**src/rtl/mc_control_fsm.sv**
```systemverilog
// rtl/mc_control_fsm.sv - multi-cycle RV32I-subset control FSM; optional macro ILLEGAL_TRAP_EN
module mc_control_fsm #(
    parameter int MEM_TIMEOUT = 15,
    parameter int CNT_W       = 8
) (
    input  logic        clk,
    input  logic        reset,
    input  logic [31:0] instr,
    input  logic        zero,
    input  logic        mem_ready,
    output logic        pc_write,
    output logic        pc_src,
    output logic        ir_write,
    output logic        iord,
    output logic        mem_read,
    output logic        mem_write,
    output logic        reg_write,
    output logic        mem_to_reg,
    output logic        alu_src_a,
    output logic [1:0]  alu_src_b,
    output logic [3:0]  alu_control,
    output logic [3:0]  state_o,
    output logic        illegal,
    output logic        mem_err
);

    typedef enum logic [3:0] {
        S_FETCH  = 4'd0,
        S_DECODE = 4'd1,
        S_EXEC_R = 4'd2,
        S_EXEC_I = 4'd3,
        S_ADDR   = 4'd4,
        S_MEM_RD = 4'd5,
        S_MEM_WR = 4'd6,
        S_WB_ALU = 4'd7,
        S_WB_MEM = 4'd8,
        S_BRANCH = 4'd9,
        S_TRAP   = 4'd10
    } state_t;

    localparam logic [CNT_W-1:0] LP_TIMEOUT = CNT_W'(MEM_TIMEOUT);

    localparam logic [3:0] ALU_ADD = 4'b0000;
    localparam logic [3:0] ALU_OR  = 4'b0001;
    localparam logic [3:0] ALU_AND = 4'b0010;
    localparam logic [3:0] ALU_SLL = 4'b0011;
    localparam logic [3:0] ALU_SUB = 4'b0100;

    state_t           r_state;
    state_t           w_next;
    logic [CNT_W-1:0] r_cnt;
    logic             r_illegal;
    logic             r_mem_err;

    logic [6:0] w_opcode;
    logic [2:0] w_funct3;
    logic [6:0] w_funct7;
    logic       w_is_r;
    logic       w_is_andi;
    logic       w_is_mem;
    logic       w_is_beq;
    logic       w_wait_state;
    logic       w_timeout;
    logic       w_unused;

    assign w_opcode = instr[6:0];
    assign w_funct3 = instr[14:12];
    assign w_funct7 = instr[31:25];
    assign w_unused = ^{instr[24:15], instr[11:7]};

    // Only the three R-type forms with funct7 = 0 are supported; others are illegal at decode.
    assign w_is_r    = (w_opcode == 7'b0110011) && (w_funct7 == 7'b0000000) &&
                       ((w_funct3 == 3'b000) || (w_funct3 == 3'b110) || (w_funct3 == 3'b001));
    assign w_is_andi = (w_opcode == 7'b0010011) && (w_funct3 == 3'b111);
    assign w_is_mem  = (w_opcode == 7'b0000011) || (w_opcode == 7'b0100011);
    assign w_is_beq  = (w_opcode == 7'b1100011) && (w_funct3 == 3'b000);

    // Memory-wait states share one timeout counter; mem_ready on the limit cycle still wins.
    assign w_wait_state = (r_state == S_FETCH) || (r_state == S_MEM_RD) || (r_state == S_MEM_WR);
    assign w_timeout    = w_wait_state && !mem_ready && (r_cnt == LP_TIMEOUT);

    assign state_o = r_state;
    assign illegal = r_illegal;
    assign mem_err = r_mem_err;

    // State register, timeout counter and sticky trap flags.
    always_ff @(posedge clk) begin
        if (reset) begin
            r_state   <= S_FETCH;
            r_cnt     <= '0;
            r_illegal <= 1'b0;
            r_mem_err <= 1'b0;
        end else begin
            r_state <= w_next;
            if (w_next != r_state) begin
                r_cnt <= '0;
            end else if (w_wait_state && !mem_ready) begin
                r_cnt <= r_cnt + CNT_W'(1);
            end
            if (w_timeout) begin
                r_mem_err <= 1'b1;
            end
`ifdef ILLEGAL_TRAP_EN
            if ((r_state == S_DECODE) && (w_next == S_TRAP)) begin
                r_illegal <= 1'b1;
            end
`endif
        end
    end

    // Next-state and per-state datapath control decode.
    always_comb begin
        w_next      = r_state;
        pc_write    = 1'b0;
        pc_src      = 1'b0;
        ir_write    = 1'b0;
        iord        = 1'b0;
        mem_read    = 1'b0;
        mem_write   = 1'b0;
        reg_write   = 1'b0;
        mem_to_reg  = 1'b0;
        alu_src_a   = 1'b0;
        alu_src_b   = 2'b00;
        alu_control = ALU_ADD;
        case (r_state)
            S_FETCH: begin
                mem_read  = 1'b1;
                alu_src_b = 2'b01;
                if (mem_ready) begin
                    ir_write = 1'b1;
                    pc_write = 1'b1;
                    w_next   = S_DECODE;
                end else if (w_timeout) begin
                    w_next = S_TRAP;
                end
            end
            S_DECODE: begin
                alu_src_b = 2'b11;
                if (w_is_r) begin
                    w_next = S_EXEC_R;
                end else if (w_is_andi) begin
                    w_next = S_EXEC_I;
                end else if (w_is_mem) begin
                    w_next = S_ADDR;
                end else if (w_is_beq) begin
                    w_next = S_BRANCH;
                end else begin
`ifdef ILLEGAL_TRAP_EN
                    w_next = S_TRAP;
`else
                    w_next = S_FETCH;
`endif
                end
            end
            S_EXEC_R: begin
                alu_src_a = 1'b1;
                case (w_funct3)
                    3'b110:  alu_control = ALU_OR;
                    3'b001:  alu_control = ALU_SLL;
                    default: alu_control = ALU_ADD;
                endcase
                w_next = S_WB_ALU;
            end
            S_EXEC_I: begin
                alu_src_a   = 1'b1;
                alu_src_b   = 2'b10;
                alu_control = ALU_AND;
                w_next      = S_WB_ALU;
            end
            S_ADDR: begin
                alu_src_a = 1'b1;
                alu_src_b = 2'b10;
                // opcode bit 5 separates sw (0100011) from lw (0000011)
                w_next    = w_opcode[5] ? S_MEM_WR : S_MEM_RD;
            end
            S_MEM_RD: begin
                iord     = 1'b1;
                mem_read = 1'b1;
                if (mem_ready) begin
                    w_next = S_WB_MEM;
                end else if (w_timeout) begin
                    w_next = S_TRAP;
                end
            end
            S_MEM_WR: begin
                iord      = 1'b1;
                mem_write = 1'b1;
                if (mem_ready) begin
                    w_next = S_FETCH;
                end else if (w_timeout) begin
                    w_next = S_TRAP;
                end
            end
            S_WB_ALU: begin
                reg_write = 1'b1;
                w_next    = S_FETCH;
            end
            S_WB_MEM: begin
                reg_write  = 1'b1;
                mem_to_reg = 1'b1;
                w_next     = S_FETCH;
            end
            S_BRANCH: begin
                alu_src_a   = 1'b1;
                alu_control = ALU_SUB;
                pc_src      = 1'b1;
                pc_write    = zero;
                w_next      = S_FETCH;
            end
            S_TRAP: begin
                w_next = S_TRAP;
            end
            default: begin
                w_next = S_FETCH;
            end
        endcase
    end

endmodule

```
**config.mk**
```make
export PLATFORM = asap7
export DESIGN_NAME = mc_control_fsm
export DESIGN_NICKNAME = d
export VERILOG_FILES = /design/src/rtl/mc_control_fsm.sv
export SDC_FILE = /design/constraint.sdc
export NUM_CORES = 1
export LEC_CHECK = 0
export ABC_AREA = 1
export BUFFER_PORTS_ARGS = -buffer_cell BUFx2_ASAP7_75t_R
export CAP_MARGIN = 20
export CORE_ASPECT_RATIO = 0.7
export CORE_UTILIZATION = 30
export CORNER = WC
export DETAILED_ROUTE_END_ITERATION = 10
export SYNTH_ARGS = -nofsm -noshare
export SYNTH_HDL_FRONTEND = slang
export SYNTH_SLANG_ARGS = --single-unit
```
**constraint.sdc**
```tcl
# times in ps, capacitances in fF
create_clock -name clk -period 436 [get_ports clk]
set_input_delay 87.2 -clock clk [delete_from_list [all_inputs] [get_ports clk]]
set_output_delay 87.2 -clock clk [all_outputs]
set_load 3 [all_outputs]
```
==> summary.txt, run 1 <==
Status
  – Status: complete, but fails checks
  – Failing checks: negative setup slack

Floorplan
  – Rows: 25
  – Die Y: 9.06 um
  – IO Pins: 57
  – Core area: 67.8 sq um
  – Chip Width: 12.1 um
  – Starting density of the core: 31.5%
  – Die area: 110 sq um

Logic synthesis
  – Cell with the most instances after synthesis: NOR2x1
  – Sequential area share after synthesis: 17.7%
  – Distinct cells, synth: 28
  – Synth Flop Type: DFFHQNx1
  – Synthesis Warnings: 1
  – Cell taking the most area after synthesis: DFFHQNx1
  – Ys async rst share: 0%
  – Syn avg cell area: 0.110 sq um
  – Post-Syn Instances: 195
  – Mapped Area: 21.4 sq um
  – Post-synth top area share: 17.7%
  – Top cells by area, synth: DFFHQNx1, NOR2x1, NAND2x1
  – Synth Register Bits: 13
  – Most frequent cells after synthesis: NOR2x1, NAND2x1, INVx1, DFFHQNx1, NOR3x1

Routing
  – DR WL M3: 170 um
  – WL M2: 230 um
  – Routed vias: 1,798
  – DR WL/cell: 1.39 um
  – Vias/cell: 5.43
  – # DRC: 0
  – Drt pass-1 iters: 3
  – Initial DRC count: 21
  – Drt total wl: 461 um
  – Post-DRT Antenna Nets: 0
  – Routed length on M4: 38 um

CTS
  – Clock Latency Late Sink: 61 ps
  – Sink Count: 13
  – Clock tree root driver cell: BUFx2
  – Clk slew on worst S/H paths: 37 ps
  – Cts hold-fix bufs: 0
  – CTS tree: built
  – H-Tree Level Count: 1
  – CTS Buf Count: 3
  – Max Root-Sink Buffers: 2

STA
  – Clock Skew: 4.24 ps
  – Crit path time final: 463 ps
  – Max-slew violation count: 0
  – Setup slack after layout: -26.8 ps
  – Worst hold slack: 50.2 ps
  – Final cycle utilization of the critical path: 106%
  – Final setup viols: 15
  – Worst-Margin Slew: 101 ps
  – Max Freq: 2160 MHz
  – Slew HR: 68.4%
  – Final Hold Vio Count: 0
  – RSZ-0062 raised after global routing: yes

Placement
  – DP Worst Slack: -21.2 ps
  – Port buffer count: 39
  – DP Wirelength: 404 um
  – Placer's final routability congestion estimate: 0.540

Global routing
  – Total congestion overflow: 0
  – GRT Overall Usage: 5.42%
  – Number of global-route vias before repair: 1,758
  – Pin count of the biggest net entering global routing: 9
  – First-pass GRT wire length: 762 um

Final layout
  – Share of layout cells above drive strength 1: 49.5%
  – Ant diodes: 0
  – Filler cells: 377
  – Nets: 318
  – Area Overhead vs Synth: 45.7%

Critical path
  – Crit-path max FO: 4
  – Worst endpoint data arrival time: 376 ps
  – CP required: 349 ps
  – Setup Crit Path Kind: reg2out
  – Startpoint Class: flip-flop
  – Crit path capture type: output port
  – Setup slack, reg-to-reg: -22 ps

Flow run
  – Maxcap violations: 0

Power and ir drop
  – PwrDens: 3800 mW/mm^2
  – Leak: 0.447 uW
  – Maximum vdd drop: 0.00134 V

Hold path
  – Hold Path Class: in2reg
through the flow:
step | std cells | cell area, sq um | utilization (%) | total power, uW | setup TNS, ps
after floorplan | 196 | 21.9 | - | 74.2 | -81.9
after global placement | 315 | 28.5 | 42.0 | 93.5 | -157
after detailed placement | 315 | 28.5 | 42.0 | 93.6 | -166
after CTS | 326 | 30.3 | 44.7 | 116 | -329
after global routing | 331 | 31.1 | 45.9 | 123 | -514
final | 331 | 31.1 | 45.9 | 118 | -268
cell families (layout without fill, tap and decap cells):
logic type / Yosys count / in the layout / synth area share [%]
AOI/OAI and AO/OA: 27 / 27 / 14.1
xor gates and xnor gates: 7 / 7 / 5.25
buffers and inverters: 41 / 126 / 11.1
DFF: 13 / 13 / 17.7
other: 1 / 2 / 0.205
and+or+nand+nor: 106 / 106 / 51.6
repair_timing:
item                                    CTS  global route
setup buffers                             7             5
endpoints found under the setup margin   20            19
gates resized for setup                  22            16
pin swaps                                14            16
worst paths after layout:
| kind | start | endpoint | cells after the start |
|---|---|---|---|
| worst max-delay path | state_o[2] | alu_src_a | 7 |
| worst min-delay path | reset | state_o[0] | 2 |
| worst max register to register | state_o[2] | r_cnt[1] | 14 |
| worst min register to register | mem_err | mem_err | 2 |
sequential cells by signal, indices dropped and copies added, names as in the netlist:
| name | cells |
|---|---|
| mem_err | 1 |
| r_cnt | 8 |
| state_o | 4 |
worst max-delay path, cell delays in order, from the launching register on:
cell and delay [ps]:
DFFHQNx1 102, BUFx6f 41, BUFx6f 29, NAND2x2 18
BUFx6f 29, NOR2x2 16, OR3x1 43, BUFx3 33
cell type report:
class | count | area, sq um | area share (%)
clock buffers | 4 | 0.292 | 0.936
inverters | 33 | 1.68 | 5.38
multi-input cells | 140 | 16.1 | 51.7
flip-flops and latches | 13 | 3.79 | 12.2
well taps | 50 | 1.46 | 4.68
tie cells | 2 | 0.0875 | 0.281
repair buffers | 89 | 7.73 | 24.8
layout by cell type, fill, tap and decap left out, types with 10 or more instances in the layout:
master	count
NAND2x2	12
BUFx6f	11
INVx1	25
NOR3x1	12
NOR2x1	30
NAND2x1	22
BUFx3	17
DFFHQNx1	13
BUFx2	64
OAI21x1	10
power by group:
group	internal (uW)	leakage [uW]	total [uW]	switching (uW)
logic	32.5	0.410	71.5	38.6
clock network	7.23	0.00377	16.1	8.90
registers	29.7	0.0331	30.8	1.12
total	69.4	0.447	118	48.6
routing by layer:
layer | up-vias | GRT usage (%) | share of wire [%]
M1 | 772 | - | -
M2 | 920 | 14.2 | 50
M3 | 81 | 8.53 | 37
M4 | 25 | 2.41 | 8.2
M5 | 0 | 1.16 | 5.0
M6 | 0 | 0 | 0
M7 | - | 0 | 0
(Power assumes the default switching activity.)
==> run 2, diff against run 1 <==
Settings changed: PLACE_DENSITY from default to 0.63, SLEW_MARGIN from default to 40.
==> run 2 against run 1 <==
Compared with the run above: the flow still finishes with violations (negative setup slack); sequential cell count did not move; fmax fell by 1.1%; global-route usage fell by 0.059 points; core utilization barely moved; clock power barely moved; wire length rose by 0.65%; critical endpoint unchanged; largest cell class unchanged.
==> summary.txt, run 2 (synthesis results as in run 1) <==
Critical path
  – Crit-path slowest cell: DFFHQNx1
  – CP required: 349 ps
  – Buf+Inv Stages, Crit Path: 4
  – Worst endpoint data arrival time: 381 ps
  – Crit-path cells: BUFx6f, INVx4, NAND2x2, NOR2x2, BUFx3, OR3x1, BUFx3
  – Most used cell along the critical path: BUFx3
  – Top Family by Delay on Critical Path: buffers and inverters
  – Startpoint Class: flip-flop
  – Crit path capture type: output port
  – Setup Crit Path Kind: reg2out
  – Crit-path max FO: 3
  – CP peak stage delay: 110 ps

STA
  – RSZ-0062 raised after global routing: yes
  – Setup slack after layout: -32.1 ps
  – Worst-Margin Slew: 101 ps
  – Max-slew violation count: 0
  – Max Freq: 2140 MHz
  – Slew HR: 68.3%
  – Clock Skew: 5.04 ps
  – Crit path time final: 468 ps
  – Final Hold Vio Count: 0
  – Final setup viols: 15
  – Final cycle utilization of the critical path: 107%

Floorplan
  – Starting density of the core: 31.5%
  – Chip Width: 12.1 um
  – Rows: 25
  – IO Pins: 57
  – Core area: 67.8 sq um
  – Die area: 110 sq um
  – Die Y: 9.06 um

Final layout
  – Top reg by flops: r_cnt
  – Area Overhead vs Synth: 45.8%
  – Ant diodes: 0
  – Post-route cell area: 31.2 sq um
  – Max FFs per register: 8
  – Share of layout cells above drive strength 1: 49.6%
  – Leading cell type in the layout, fill and taps excluded: BUFx2
  – Commonest non-fill, non-tap cells in the layout: BUFx2, NOR2x1, INVx1, NAND2x1, BUFx3
  – Util after Layout: 46.0%
  – Nets: 319

Placement
  – DP Wirelength: 396 um
  – Placer's final routability congestion estimate: 0.528
  – Port buffer count: 39
  – Cell area after placement: 28.5 sq um

Routing
  – Drt total wl: 464 um
  – # DRC: 0
  – DR WL/cell: 1.40 um
  – Post-DRT Antenna Nets: 0
  – Routed vias: 1,759
  – Initial DRC count: 32
  – Drt pass-1 iters: 2
  – Vias/cell: 5.30

Hold path
  – Hold Path Class: in2reg

CTS
  – Clock tree root driver cell: BUFx2
  – Sink Count: 13
  – CTS tree: built
  – CTS Buf Count: 3
  – Max Root-Sink Buffers: 2
  – Clock Latency Late Sink: 61 ps
  – H-Tree Level Count: 1
  – Clk slew on worst S/H paths: 38 ps
  – Cts hold-fix bufs: 0

Status
  – Failing checks: negative setup slack
  – Status: complete, but fails checks

Power and ir drop
  – PwrDens: 3790 mW/mm^2
  – Total power: 118 uW
  – Maximum vdd drop: 0.00105 V
  – Leak: 0.451 uW

Global routing
  – GRT Overall Usage: 5.36%
  – Total congestion overflow: 0
  – Pin count of the biggest net entering global routing: 9
  – Number of global-route vias before repair: 1,727
  – First-pass GRT wire length: 767 um

Flow run
  – Maxcap violations: 0
## run 2: cell count changes in the layout (fill, tap and decap cells not counted)
cell / delta
NAND2x2: -1
BUFx12f: -1
NOR2x2: +1
NOR2x1: -1
BUFx2: -2
BUFx4f: +1
BUFx6f: +1
BUFx3: +2
NAND2x1: +1
## run 2: cell type report
| class | count | area, sq um |
|---|---|---|
| fillers | 353 | 36.6 |
| flip-flops and latches | 13 | 3.79 |
| multi-input cells | 140 | 16.1 |
| inverters | 33 | 1.68 |
| clock buffers | 4 | 0.292 |
| well taps | 50 | 1.46 |
| tie cells | 2 | 0.0875 |
| repair buffers | 90 | 7.76 |
## run 2: stage by stage
step | hold slack, ps | instances | setup WS [ps] | TNS (ps)
finish | 50.3 | 332 | -32.1 | -345
CTS | 48.9 | 329 | -35.0 | -401
detailed placement | 98.1 | 317 | -18.0 | -127
global route | 47.1 | 332 | -47.4 | -614
global placement | 98.2 | 317 | -17.4 | -125
floorplan | 82.1 | 196 | -10.2 | -81.9
## run 2: worst paths after layout
kind / start / slack, ps / end / cells past startpoint
max: state_o[2] / -32 / alu_src_a / 7
min: reset / 50 / state_o[0] / 2
max reg2reg: state_o[2] / -30 / r_cnt[6] / 12
min reg2reg: mem_err / 98 / mem_err / 2
## run 2: report_power, final
part	switching (uW)	total (uW)	internal [uW]
clock network	8.92	16.2	7.23
registers	1.62	31.3	29.7
logic	38.0	70.7	32.3
## run 2: what timing repair did
item	4_1_cts	5_1_grt
setup endpoints to repair	19	20
pin swaps	8	9
gates resized for setup	31	15
setup buffers	8	3
## run 2: per-layer routing
layer  vias up  global-route usage (%)  routed length [um]
M1         774                       -                   -
M2         897                    13.4                 225
M3          71                    9.47                 186
M4          17                    1.98                  35
M5           0                    1.08                  17
M6           0                       0                   0
M7           -                       0                   0
==> run 3, diff against run 2 <==
Settings changed: BUFFER_PORTS_ARGS -buffer_cell BUFx2_ASAP7_75t_R to -buffer_cell BUFx3_ASAP7_75t_R.
==> run 3 against run 2 <==
Compared with the run above: critical path type unchanged; via count increased by 6.8%; clock power about the same; sequential cell count unchanged; critical endpoint is now pc_write; count of clock-buffer cells in the layout did not move; register-to-register slack lost 4 ps; power increased by 11%; first-iteration DRC count is 22% lower; core utilization rose by 3.6 points; global-route usage up 0.40 points; the flow still finishes with violations (negative setup slack).
==> summary.txt, run 3 (synthesis results as in run 1) <==
Placement
  – Port buffer count: 39
  – DP Wirelength: 404 um
  – Placer's final routability congestion estimate: 0.537
  – Cell area after placement: 29.5 sq um

Floorplan
  – Rows: 25
  – IO Pins: 57
  – Core area: 67.8 sq um
  – Die Y: 9.06 um
  – Starting density of the core: 31.5%
  – Chip Width: 12.1 um
  – Die area: 110 sq um

Critical path
  – R2r startpoint: state_o[2]
  – Crit-path slowest cell: DFFHQNx1
  – Buf+Inv Stages, Crit Path: 4
  – CP required: 349 ps
  – R2R Path End: r_cnt[2]
  – Worst endpoint data arrival time: 390 ps
  – Crit-path cells: NAND2x2, BUFx6f, NOR2x2, NAND2x2, BUFx3, INVx2, AO21x1, BUFx3
  – R2R cell count: 13
  – Crit path capture type: output port
  – Startpoint Class: flip-flop
  – CP Depth: 8
  – Crit-path max FO: 5
  – Setup slack, reg-to-reg: -35 ps
  – CP peak stage delay: 109 ps
  – Top Family by Delay on Critical Path: flip-flops
  – Setup Crit Path Kind: reg2out

Final layout
  – Sequential cell area: 3.79 sq um
  – Max FFs per register: 8
  – Filler cells: 343
  – Share of layout cells above drive strength 1: 53.0%
  – Post-route cell area: 33.6 sq um
  – Commonest non-fill, non-tap cells in the layout: BUFx3, BUFx2, NOR2x1, INVx1, NAND2x1
  – Area Overhead vs Synth: 57.3%
  – Nets: 335
  – Top reg by flops: r_cnt
  – Multi-input gate area in the final layout: 16.4 sq um
  – Leading cell type in the layout, fill and taps excluded: BUFx3
  – Ant diodes: 0
  – Util after Layout: 49.6%

Global routing
  – Total congestion overflow: 0
  – First-pass GRT wire length: 815 um
  – GRT Overall Usage: 5.76%
  – Number of global-route vias before repair: 1,820
  – Pin count of the biggest net entering global routing: 9

STA
  – Crit path time final: 477 ps
  – Worst hold slack: 40.9 ps
  – RSZ-0062 raised after global routing: yes
  – Max Freq: 2100 MHz
  – Final setup viols: 19
  – Clock Skew: 5.73 ps
  – Max-slew violation count: 0
  – Final Hold Vio Count: 0
  – Worst-Margin Slew: 91.3 ps
  – Setup TNS: -467 ps
  – Slew HR: 71.5%
  – Final cycle utilization of the critical path: 109%
  – Setup slack after layout: -41.3 ps

CTS
  – H-Tree Level Count: 1
  – Max Root-Sink Buffers: 2
  – Sink Count: 13
  – CTS tree: built
  – CTS Buf Count: 3
  – Clk slew on worst S/H paths: 40 ps
  – Clock tree root driver cell: BUFx2
  – Clock Latency Late Sink: 62 ps

Routing
  – Vias/cell: 5.40
  – Routed vias: 1,879
  – Initial DRC count: 25
  – Drt pass-1 iters: 3
  – Post-DRT Antenna Nets: 0
  – Drt total wl: 511 um
  – # DRC: 0
  – DR WL/cell: 1.47 um

Power and ir drop
  – PwrDens: 3880 mW/mm^2
  – Maximum vdd drop: 0.00129 V
  – Leak: 0.519 uW
  – Total power: 131 uW

Hold path
  – Hold Crit Start: reset
  – Hold worst-path end: mem_err
  – Hold Path Class: in2reg
  – Hold Path Cell Cnt: 2

Status
  – Status: complete, but fails checks
  – Failing checks: negative setup slack

Flow run
  – Maxcap violations: 0
run 3: per-stage QoR:
stage / worst slack [ps] / std cells
floorplan: -10.2 / 196
global placement: -15.7 / 322
detailed placement: -17.5 / 322
CTS: -37.9 / 342
global route: -56.1 / 348
finish: -41.3 / 348
run 3: cell type report:
type | instances | area share, %
Clock buffer | 4 | 0.867
Inverter | 33 | 5.03
Multi-Input combinational cell | 140 | 48.7
Sequential cell | 13 | 11.3
Tap cell | 50 | 4.34
Tie cell | 2 | 0.260
Timing Repair Buffer | 106 | 29.5
run 3: report_power, final:
group,internal (uW),switching (uW)
Sequential,29.7,1.60
Combinational,40.7,41.7
Clock,7.23,9.12
run 3: how the worst max path moves through the flow:
stage / startpoint / end / slack, ps
2_1_floorplan: state_o[3] / r_cnt[0] / -10
3_3_place_gp: state_o[2] / r_cnt[1] / -16
3_5_place_dp: state_o[2] / r_cnt[1] / -17
4_1_cts: state_o[2] / alu_src_a / -38
5_1_grt: state_o[2] / r_cnt[2] / -56
6_report: state_o[2] / pc_write / -41
run 3: metal layers:
layer,vias to the layer above,routed length [um],GRT usage [%]
M7,-,0,0
M6,0,0,0
M5,0,12,1.04
M4,17,32,1.73
M3,80,222,10.7
M2,978,243,14.3
M1,804,-,-
run 3: timing repair:
item	CTS	global route
pin swaps	15	13
setup buffers	16	7
resized for setup	35	14
endpoints found under the setup margin	19	22
hold buffers	0	0
run 3: worst register-to-register path, stage delays in order (launching register included):
cell and delay [ps]:
DFFHQNx1 109, NAND2x2 44, BUFx3 38, INVx3 13
NAND2x2 17, NOR2x1 25, NAND2x1 28, OAI21x1 21
NOR2x1 29, INVx2 24, NOR2x2 23, NAND3x2 21
BUFx6f 39, NOR3x2 23
